[config.mk]
export PLATFORM = ihp-sg13g2
export DESIGN_NAME = compound_out_arbiter
export DESIGN_NICKNAME = d
export VERILOG_FILES = /design/src/rtl/compound_out_arbiter_types.sv /design/src/rtl/top_level_types.sv /design/src/rtl/compound_out_arbiter.sv
export SDC_FILE = /design/constraint.sdc
export NUM_CORES = 1
export LEC_CHECK = 0
export CAP_MARGIN = 20
export CORE_MARGIN = 30
export CORE_UTILIZATION = 60
export CTS_CLUSTER_SIZE = 8
export DETAILED_ROUTE_END_ITERATION = 12
export DONT_BUFFER_PORTS = 1
export PLACE_DENSITY = 0.88
export SLEW_MARGIN = 20
export SYNTH_ARGS = -nofsm -noshare
export SYNTH_HDL_FRONTEND = slang
export SYNTH_SLANG_ARGS = --single-unit
[constraint.sdc]
create_clock -name clk -period 1.97 [get_ports clk]
set_clock_uncertainty 0.2 [all_clocks]
set_input_delay 0.2955 -clock clk [delete_from_list [all_inputs] [get_ports clk]]
set_output_delay 0.2955 -clock clk [all_outputs]
set_load 0.1 [all_outputs]
[src/rtl/compound_out_arbiter_types.sv]
// Local types for the two-requester arbiter state machine.
`default_nettype none

package compound_out_arbiter_types;

  typedef enum logic [0:0] {
    IDLE = 1'b0,
    SEND = 1'b1
  } Sections;

  localparam int CNT_W = 8;

endpackage

`default_nettype wire

[src/rtl/top_level_types.sv]
// Shared message types: the compound payload and its access mode.
`default_nettype none

package top_level_types;

  typedef enum logic {
    READ  = 1'b0,
    WRITE = 1'b1
  } mode_e;

  typedef struct packed {
    mode_e      mode;
    logic [7:0] x;
    logic [7:0] y;
  } CompoundType;

  localparam CompoundType COMPOUND_RESET = '{mode: READ, x: 8'd0, y: 8'd0};

endpackage

`default_nettype wire

[src/rtl/compound_out_arbiter.sv]
// Two-input arbiter: grants A or B, holds the message in a one-entry output
// register until the consumer accepts it, and alternates priority under contention.
`default_nettype none

module compound_out_arbiter
  import top_level_types::*;
  import compound_out_arbiter_types::*;
(
  input  logic              clk,
  input  logic              rst,
  input  CompoundType       a_in,
  input  logic              a_in_sync,
  output logic              a_in_notify,
  input  CompoundType       b_in,
  input  logic              b_in_sync,
  output logic              b_in_notify,
  output CompoundType       c_out,
  input  logic              c_out_sync,
  output logic              c_out_notify,
  output logic              grant_id,
  output logic [CNT_W-1:0]  cnt_a_out,
  output logic [CNT_W-1:0]  cnt_b_out
);

  Sections            section_signal_q, section_signal_d;
  logic               prio_signal_q, prio_signal_d;
  CompoundType        c_out_q, c_out_d;
  logic               grant_q, grant_d;
  logic [CNT_W-1:0]   cnt_a_q, cnt_a_d;
  logic [CNT_W-1:0]   cnt_b_q, cnt_b_d;

  always_ff @(posedge clk or posedge rst) begin
    if (rst) begin
      section_signal_q <= IDLE;
      prio_signal_q    <= 1'b0;
      c_out_q          <= COMPOUND_RESET;
      grant_q          <= 1'b0;
      cnt_a_q          <= '0;
      cnt_b_q          <= '0;
    end else begin
      section_signal_q <= section_signal_d;
      prio_signal_q    <= prio_signal_d;
      c_out_q          <= c_out_d;
      grant_q          <= grant_d;
      cnt_a_q          <= cnt_a_d;
      cnt_b_q          <= cnt_b_d;
    end
  end

  always_comb begin
    a_in_notify      = 1'b0;
    b_in_notify      = 1'b0;
    section_signal_d = section_signal_q;
    prio_signal_d    = prio_signal_q;
    c_out_d          = c_out_q;
    grant_d          = grant_q;
    cnt_a_d          = cnt_a_q;
    cnt_b_d          = cnt_b_q;

    case (section_signal_q)
      IDLE: begin
        // rst gates the notifies so no requester sees a handshake during reset
        if (!rst) begin
          if (a_in_sync && (!b_in_sync || !prio_signal_q)) begin
            a_in_notify = 1'b1;
          end else if (b_in_sync) begin
            b_in_notify = 1'b1;
          end
        end
        if (a_in_notify) begin
          c_out_d          = a_in;
          grant_d          = 1'b0;
          cnt_a_d          = cnt_a_q + 8'd1;
          section_signal_d = SEND;
        end else if (b_in_notify) begin
          c_out_d          = b_in;
          grant_d          = 1'b1;
          cnt_b_d          = cnt_b_q + 8'd1;
          section_signal_d = SEND;
        end
      end
      SEND: begin
        if (c_out_sync) begin
          section_signal_d = IDLE;
          prio_signal_d    = ~grant_q;
        end
      end
      default: section_signal_d = IDLE;
    endcase
  end

  assign c_out        = c_out_q;
  assign c_out_notify = (section_signal_q == SEND);
  assign grant_id     = grant_q;
  assign cnt_a_out    = cnt_a_q;
  assign cnt_b_out    = cnt_b_q;

endmodule

`default_nettype wire

==> flow_metrics.env, run 1 <==
export IMPL_cts_tree="done"
export IMPL_clock_sinks=36
export IMPL_post_cts_resized=0
export IMPL_final_cells=159
export IMPL_cts_made_buffers=9
export IMPL_routed_wl_um=6130
export IMPL_grt_pass1_vias=1094
export IMPL_grt_overflow=0
export IMPL_setup_viol=0
export IMPL_die_area_um2=17100
export IMPL_finalHoldViolations=0
export IMPL_crit_chain="or2_1 -> nor3_2 -> buf_2"
export IMPL_dp_cells=145
export IMPL_tap_cells=0
export IMPL_antenna_found_initial=0
export IMPL_dp_hpwl_um=5240
export IMPL_grt_pass1_wl_um=8880
export IMPL_preCtsSetupSlack_ns=0.557
export IMPL_initial_core_util_pct=62.7
export IMPL_worstMarginPinSlew_ns=0.489
export IMPL_path_clk_slew_ns=0.04
export IMPL_htree_levels=3
export IMPL_drt_initial_drc_count=26
export IMPL_drive_gt1_share_pct=10.1
export IMPL_avgSynthCellArea_um2=23.9
export IMPL_wire_per_inst_um=38.5
export IMPL_grt_max_degree=9
export IMPL_drt_first_pass_iters=3
export IMPL_ys_types=24
export IMPL_setup_tns_ns=0
export IMPL_synth_area_um2=3010
export IMPL_synthesis_nets=165
export IMPL_die_width_um=131
export IMPL_vias_per_cell=6.18
export IMPL_start_kind="flop"
export IMPL_num_vias=983
export IMPL_cp_top_family="simple AND/OR/NAND/NOR gates"
export IMPL_min_path_type="in -> reg"
export IMPL_cp_required_ns=1.47
export IMPL_gr_usage_all_layers_pct=4.96
export IMPL_drv_cap=0
export IMPL_n_antenna_cell=0
export IMPL_synth_seq_area_share_pct=58.6
export IMPL_areaGrowthSynthToFinish_pct=9.22
export IMPL_fmax_mhz=657
export IMPL_fin_util_pct=68.5
export IMPL_io_pins=76
export IMPL_p_total_mw=2.66
export IMPL_cpPeakStageDelay_ns=0.27
export IMPL_rsz0062_at_grt="no"
export IMPL_layout_setup_ws_ns=0.448
export IMPL_power_density_nw_per_um2=810
export IMPL_place_gp_congestion=0.586
export IMPL_place_area_um2=3120
export IMPL_cp_arrival_ns=1.03
export IMPL_relSlewSlack_pct=80.5
export IMPL_postLayoutCellArea_um2=3290
export IMPL_rows=18
export IMPL_slew_violations=0
export IMPL_endpoint_kind="primary output"
export IMPL_clk_path_buf_depth=2
export IMPL_synth_cells=126
export IMPL_ys_flop_type="dfrbpq_1"
export IMPL_die_h_um=131
export IMPL_worst_setup_path_type="reg -> out"
export IMPL_yosys_top_cells_area="dfrbpq_1 (59%), mux2_1 (20%), xnor2_1 (5.3%)"
export IMPL_ir_drop_mv=6.36
export IMPL_period_needed_ns=1.52
export IMPL_cts_setup_buffers=0
export IMPL_core_area_um2=4800
export IMPL_antenna_left=0
export IMPL_root_buffer="buf_4"
export IMPL_leakagePower_nw=117
export IMPL_synth_most_common_cell="dfrbpq_1"
export IMPL_path_buf_inv=1
export IMPL_holdBufCountCts=1
export IMPL_insertion_delay_ns=0.22
export IMPL_ys_ff_latch=36
export IMPL_drv_fanout=0
export IMPL_synth_common_cells="dfrbpq_1 (36), mux2_1 (34), xnor2_1 (11)"
export IMPL_cp_slowest_cell="buf_2"
export IMPL_path_max_fanout=5
export IMPL_hold_ws_ns=0.0138
export IMPL_post_route_drc_count=0
export IMPL_yosysTopAreaCell="dfrbpq_1"
export IMPL_synth_top_area_share_pct=58.6
export IMPL_final_nets=196
export IMPL_yosys_warnings=1
export IMPL_status="completed"
export IMPL_finalCritPeriodShare_pct=77.3
export IMPL_io_buffers=0
[cells by family after synthesis]
group	Yosys count	synth area share [%]
flops	36	58.6
simple gates	29	9.40
compound gates	3	0.904
xor+xnor	16	7.72
mux	34	20.5
buf+inv	8	2.89
[sequential cells by signal, indices dropped and copies added, names as in the netlist]
register and flops:
c_out 17, c_out_notify 1, cnt_a_out 8, cnt_b_out 8
grant_id 1, prio_signal_q 1
[routing by layer]
layer   wire length [um]  vias up  global-route usage, %
Metal5                 0        -                      0
Metal4                44        0                      0
Metal3              2750        8                   8.16
Metal2              3340      450                   12.1
Metal1                 -      525                      -
[area by class of cell]
cell class	count	area, um2
flip-flops and latches	36	1760
fillers	208	1510
multi-input cells	82	1160
repair buffers	25	196
clock buffers	9	131
clock inverters	4	21.8
inverters	3	16.3
[power breakdown]
group          total (mW)  switching [mW]  internal [mW]
registers            1.71           0.448           1.26
clock network       0.334           0.161          0.173
logic               0.624           0.463          0.161
total                2.66            1.07           1.59
[final timing paths]
check	start	to	slack [ns]	cells after the start
max	c_out_notify	b_in_notify	0.45	3
min	c_out_sync	prio_signal_q	0.01	2
max reg2reg	c_out_notify	cnt_a_out[2]	0.64	5
min reg2reg	prio_signal_q	prio_signal_q	0.12	2
max in group asynchronous	rst	c_out[9]	0.79	4
min in group asynchronous	rst	grant_id	0.24	2
[cells in the final DEF, fill, tap and decap left out, drive strengths merged]
cell type    Yosys  layout
dfrbpq          36      36
mux2            34      34
buf              5      33
xnor2           11      11
nand2           10      10
inv              3       7
nand3            5       5
xor2             5       5
o21ai            3       3
nand4            2       2
nand2b           2       2
and3             2       2
nor3             2       2
nor2             1       1
and4             1       1
and2             1       1
or2              1       1
nor2b            1       1
nor4             1       1
dlygate4sd3      0       1
Power figures use the tool's default switching activity.
==> inputs of run 2 (changes only) <==
--- a/config.mk
+++ b/config.mk
@@ -5,13 +5,14 @@
 export SDC_FILE = /design/constraint.sdc
 export NUM_CORES = 1
 export LEC_CHECK = 0
+export ABC_AREA = 1
 export CAP_MARGIN = 20
 export CORE_MARGIN = 30
-export CORE_UTILIZATION = 60
+export CORE_UTILIZATION = 61
 export CTS_CLUSTER_SIZE = 8
 export DETAILED_ROUTE_END_ITERATION = 12
 export DONT_BUFFER_PORTS = 1
-export PLACE_DENSITY = 0.88
+export PLACE_DENSITY = 0.89
 export SLEW_MARGIN = 20
 export SYNTH_ARGS = -nofsm -noshare
 export SYNTH_HDL_FRONTEND = slang
==> constraint.sdc (replaced) <==
create_clock -name clk -period 1.5 [get_ports clk]
set_clock_uncertainty 0.2 [all_clocks]
set_input_delay 0.225 -clock clk [delete_from_list [all_inputs] [get_ports clk]]
set_output_delay 0.225 -clock clk [all_outputs]
set_load 0.1 [all_outputs]
==> run 2 against run 1 <==
Compared with the run above: cell count up 67%; worst hold slack better by 0.0028 ns; combinational power up 110%; register-to-register slack worse by 0.53 ns; final area up 22%; wire length up 50%.
==> flow_metrics.env, run 2 <==
export IMPL_final_cell_mix="nand2_1 (38), o21ai_1 (37), dfrbpq_1 (35)"
export IMPL_switching_share_pct=47.0
export IMPL_num_vias=1689
export IMPL_relSlewSlack_pct=81.2
export IMPL_leakagePower_nw=89.6
export IMPL_cp_top_family="simple AND/OR/NAND/NOR gates"
export IMPL_p_switching_mw=2.09
export IMPL_p_int_mw=2.36
export IMPL_root_buffer="buf_4"
export IMPL_final_nets=300
export IMPL_synth_area_um2=3150
export IMPL_r2r_start="prio_signal_q"
export IMPL_cpPeakStageDelay_ns=0.21
export IMPL_rsz0062_at_grt="no"
export IMPL_worstReg2RegEnd="cnt_a_out[7]"
export IMPL_period_needed_ns=1.41
export IMPL_drt_first_pass_iters=4
export IMPL_io_pins=76
export IMPL_path_clk_slew_ns=0.04
export IMPL_min_path_cells=3
export IMPL_dp_hpwl_um=6020
export IMPL_avgSynthCellArea_um2=16.8
export IMPL_io_buffers=0
export IMPL_synth_top_area_share_pct=56.0
export IMPL_insertion_delay_ns=0.22
export IMPL_setup_viol=0
export IMPL_htree_levels=3
export IMPL_seqPwrFrac_pct=59.7
export IMPL_core_area_um2=4870
export IMPL_regToRegSetupSlack_ns=0.11
export IMPL_areaGrowthSynthToFinish_pct=27.1
export IMPL_endpoint_kind="primary output"
export IMPL_finalCritPeriodShare_pct=94.2
export IMPL_largest_reg_flops=17
export IMPL_rows=18
export IMPL_finalHoldViolations=0
export IMPL_cts_made_buffers=9
export IMPL_fmax_mhz=708
export IMPL_final_common_cell="nand2_1"
export IMPL_antenna_found_initial=0
export IMPL_wire_per_inst_um=34.6
export IMPL_cts_tree="done"
export IMPL_hold_end="c_out[12]"
export IMPL_routed_wl_um=9210
export IMPL_place_gp_congestion=0.605
export IMPL_synth_most_common_cell="nand2_1"
export IMPL_die_area_um2=17400
export IMPL_synthesis_nets=226
export IMPL_post_route_drc_count=0
export IMPL_power_density_nw_per_um2=1110
export IMPL_drive_gt1_share_pct=9.77
export IMPL_vias_per_cell=6.35
export IMPL_tap_cells=0
export IMPL_synth_cells=187
export IMPL_grt_overflow=0
export IMPL_yosys_top_cells_area="dfrbpq_1 (56%), o21ai_1 (11%), nand2_1 (8.8%)"
export IMPL_clk_path_buf_depth=2
export IMPL_place_area_um2=3330
export IMPL_cp_slowest_cell="buf_4"
export IMPL_setup_tns_ns=0
export IMPL_yosysTopAreaCell="dfrbpq_1"
export IMPL_grt_pass1_vias=1546
export IMPL_hold_ws_ns=0.0165
export IMPL_min_path_type="in -> reg"
export IMPL_worstHoldStart="b_in[12]"
export IMPL_ys_flop_type="dfrbpq_1"
export IMPL_ys_types=19
export IMPL_ir_drop_mv=10.4
export IMPL_n_antenna_cell=0
export IMPL_crit_chain="nand2_1 -> nand3_1 -> nor2b_2 -> buf_4"
export IMPL_combPwrFrac_pct=29.3
export IMPL_synth_seq_area_share_pct=56.0
export IMPL_die_width_um=132
export IMPL_p_total_mw=4.45
export IMPL_status="completed"
export IMPL_drv_fanout=0
export IMPL_path_buf_inv=1
export IMPL_cp_arrival_ns=0.99
export IMPL_reg2reg_depth=7
export IMPL_clock_sinks=36
export IMPL_drv_cap=0
export IMPL_ys_ff_latch=36
export IMPL_worstMarginPinSlew_ns=0.471
export IMPL_grt_max_degree=9
export IMPL_start_kind="flop"
export IMPL_gr_usage_all_layers_pct=6.92
export IMPL_die_h_um=132
export IMPL_pwr_share_clk_pct=11.0
export IMPL_synth_common_cells="nand2_1 (38), o21ai_1 (37), dfrbpq_1 (36)"
export IMPL_initial_core_util_pct=64.7
export IMPL_slew_violations=0
export IMPL_path_max_fanout=5
export IMPL_yosys_warnings=1
export IMPL_antenna_left=0
export IMPL_cp_required_ns=1.07
export IMPL_postLayoutCellArea_um2=4000
export IMPL_drt_initial_drc_count=158
export IMPL_grt_pass1_wl_um=12700
export IMPL_worst_setup_path_type="reg -> out"
-- run 2: area by class of cell --
| type | count | area [um2] |
|---|---|---|
| flip-flops and latches | 36 | 1770 |
| multi-input cells | 129 | 1170 |
| fillers | 171 | 864 |
| repair buffers | 71 | 809 |
| clock buffers | 12 | 152 |
| inverters | 14 | 83.5 |
| clock inverters | 4 | 21.8 |
-- run 2: cell families (layout without fill, tap and decap cells) --
kind of cell | after synthesis | count (layout) | share of synthesized area [%]
and+or+nand+nor | 77 | 77 | 20.0
AOI/OAI and AO/OA | 40 | 40 | 11.6
DFF | 36 | 36 | 56.0
buffers and inverters | 22 | 101 | 6.85
xor gates and xnor gates | 12 | 12 | 5.53
-- run 2: worst max-delay path by stage --
stage                       end     startpoint  cells after the start
finish              a_in_notify  prio_signal_q                      4
global route           c_out[7]  prio_signal_q                      7
CTS                 a_in_notify  prio_signal_q                      4
detailed placement     c_out[8]      b_in_sync                      7
global placement       c_out[6]            rst                      6
floorplan              c_out[0]   c_out_notify                      7
-- run 2: layer usage --
metal	up-vias	global-route usage, %	routed length [um]
Metal1	789	-	-
Metal3	100	8.91	3350
Metal2	800	19.0	4890
Metal5	-	0	0
Metal4	0	1.07	969
-- run 2: tightest hold or removal path, cell delays in order --
cell	delay, ns
nand2b_1	0.07
o21ai_1	0.05
o21ai_1	0.05
-- run 2: repair_timing --
action	4_1_cts	5_1_grt
endpoints found under the hold margin	21	0
hold buffers	29	0
setup endpoints to repair	0	2
resized for setup	0	1
setup buffers	0	3
-- run 2: power by group through the flow --
stage / Sequential (mW) / Combinational (mW) / Clock (mW)
6_report: 2.66 / 1.30 / 0.489
5_1_grt: 2.69 / 1.37 / 0.537
4_1_cts: 2.65 / 1.27 / 0.486
3_5_place_dp: 2.67 / 1.22 / 0
3_3_place_gp: 2.65 / 1.19 / 0
2_1_floorplan: 3.23 / 0.378 / 0
-- run 2: stage by stage --
step           cells  utilization [%]  setup WS, ns
6_report         266             82.3        0.0867
2_1_floorplan    187                -        0.0172
3_3_place_gp     218             68.4         0.235
5_1_grt          266             82.3       0.00811
4_1_cts          263             81.7        0.0669
3_5_place_dp     218             68.4         0.175
==> inputs of run 3 (changes only) <==
==> constraint.sdc (replaced) <==
create_clock -name clk -period 1.6 [get_ports clk]
set_clock_uncertainty 0.2 [all_clocks]
set_input_delay 0.24 -clock clk [delete_from_list [all_inputs] [get_ports clk]]
set_output_delay 0.24 -clock clk [all_outputs]
set_load 0.1 [all_outputs]
==> run 3 against run 2 <==
Compared with the run above: first-iteration DRC count shrank 53%; final area decreased by 8.8%; wire length is 19% lower; non-clock buffer count is 24 lower; via count shrank 14%; setup slack better by 0.037 ns; clock power is 15% lower; worst hold slack worse by 0.012 ns; register-to-register slack improved by 0.04 ns; critical endpoint unchanged.
==> flow_metrics.env, run 3 (synthesized netlist as in run 2, its figures left out) <==
export IMPL_status="completed"
export IMPL_worstMarginPinSlew_ns=0.483
export IMPL_fin_util_pct=75.0
export IMPL_pwr_share_clk_pct=10.3
export IMPL_setup_viol=0
export IMPL_cts_made_buffers=9
export IMPL_drive_gt1_share_pct=9.21
export IMPL_power_density_nw_per_um2=1110
export IMPL_gr_usage_all_layers_pct=5.73
export IMPL_grt_pass1_vias=1412
export IMPL_htree_levels=3
export IMPL_path_max_fanout=7
export IMPL_insertion_delay_ns=0.21
export IMPL_routed_wl_um=7420
export IMPL_wire_per_inst_um=31.0
export IMPL_finalHoldViolations=0
export IMPL_grt_max_degree=9
export IMPL_final_cell_mix="nand2_1 (38), o21ai_1 (37), dfrbpq_1 (35)"
export IMPL_die_width_um=132
export IMPL_n_antenna_cell=0
export IMPL_antenna_left=0
export IMPL_post_route_drc_count=0
export IMPL_switching_share_pct=46.7
export IMPL_slew_violations=0
export IMPL_seqPwrFrac_pct=64.9
export IMPL_path_clk_slew_ns=0.04
export IMPL_tap_cells=0
export IMPL_finalCritPeriodShare_pct=92.3
export IMPL_rsz0062_at_grt="no"
export IMPL_root_buffer="buf_4"
export IMPL_p_switching_mw=1.88
export IMPL_die_h_um=132
export IMPL_leakagePower_nw=103
export IMPL_fmax_mhz=677
export IMPL_worst_setup_path_type="reg -> out"
export IMPL_clk_path_buf_depth=2
export IMPL_core_area_um2=4870
export IMPL_drv_cap=0
export IMPL_dp_hpwl_um=5980
export IMPL_initial_core_util_pct=64.7
export IMPL_p_int_mw=2.15
export IMPL_io_pins=76
export IMPL_drt_first_pass_iters=4
export IMPL_setup_tns_ns=0
export IMPL_hold_ws_ns=0.00449
export IMPL_grt_overflow=0
export IMPL_start_kind="flop"
export IMPL_cp_required_ns=1.16
export IMPL_clock_sinks=36
export IMPL_place_gp_congestion=0.586
export IMPL_combPwrFrac_pct=24.8
export IMPL_final_common_cell="nand2_1"
export IMPL_cts_tree="done"
export IMPL_relSlewSlack_pct=80.7
export IMPL_period_needed_ns=1.48
export IMPL_min_path_type="in -> reg"
export IMPL_drv_fanout=0
export IMPL_io_buffers=0
export IMPL_vias_per_cell=6.09
export IMPL_ir_drop_mv=7.13
export IMPL_grt_pass1_wl_um=10600
export IMPL_endpoint_kind="primary output"
export IMPL_largest_reg_flops=17
export IMPL_cp_arrival_ns=1.04
export IMPL_areaGrowthSynthToFinish_pct=15.8
export IMPL_cts_setup_buffers=0
export IMPL_die_area_um2=17400
export IMPL_final_nets=276
export IMPL_num_vias=1455
export IMPL_antenna_found_initial=0
export IMPL_rows=18
export IMPL_drt_initial_drc_count=75
## run 3: metrics by stage
stage | setup WS, ns | area [um2] | std cells | power [mW]
floorplan | 0.117 | 3160 | 187 | 3.38
global placement | 0.221 | 3290 | 214 | 3.56
detailed placement | 0.135 | 3290 | 214 | 3.62
CTS | 0.0341 | 3620 | 238 | 4.05
global route | 0.0331 | 3650 | 239 | 4.17
finish | 0.124 | 3650 | 239 | 4.03
## run 3: cell type report
type                       count  area, um2
multi-input combinational    129       1170
clock buffer                   9        131
clock inverter                 4       21.8
sequential                    36       1770
fill                         201       1220
inverter                      14       83.5
timing repair buffer          47        477
## run 3: power groups by stage
stage,Clock [mW],Sequential [mW],Combinational [mW]
floorplan,0,3.03,0.354
global placement,0,2.62,0.944
detailed placement,0,2.63,0.985
CTS,0.422,2.63,1.00
global route,0.459,2.65,1.06
finish,0.417,2.62,0.999
## run 3: worst max-delay path, cell delays in order (launching register included)
cell and delay [ns]:
dfrbpq_1 0.19, nand2_1 0.05, nand3_1 0.17, nor2b_2 0.13, buf_2 0.15, buf_8 0.13
## run 3: final timing paths
check / slack, ns / cells after the start / endpoint / from
min: 0.004 / 2 / c_out[14] / a_in[14]
max reg2reg: 0.15 / 8 / c_out[0] / prio_signal_q
min reg2reg: 0.10 / 1 / cnt_a_out[1] / cnt_a_out[1]
max: 0.12 / 5 / a_in_notify / prio_signal_q
max in group asynchronous: 0.47 / 4 / c_out[5] / rst
min in group asynchronous: 0.17 / 2 / c_out_notify / rst
## run 3: layer usage
layer	up-vias	GRT usage [%]	share of wire, %	wire (um)
Metal1	735	-	-	-
Metal2	674	15.1	56	4150
Metal3	46	8.48	40	2980
Metal4	0	0.104	3.9	289
Metal5	-	0	0	0
## run 3: timing repair
item / CTS / global route
gates resized for setup: 0 / 2
hold buffers: 11 / 1
endpoints found under the hold margin: 12 / 1
setup endpoints to repair: 0 / 1
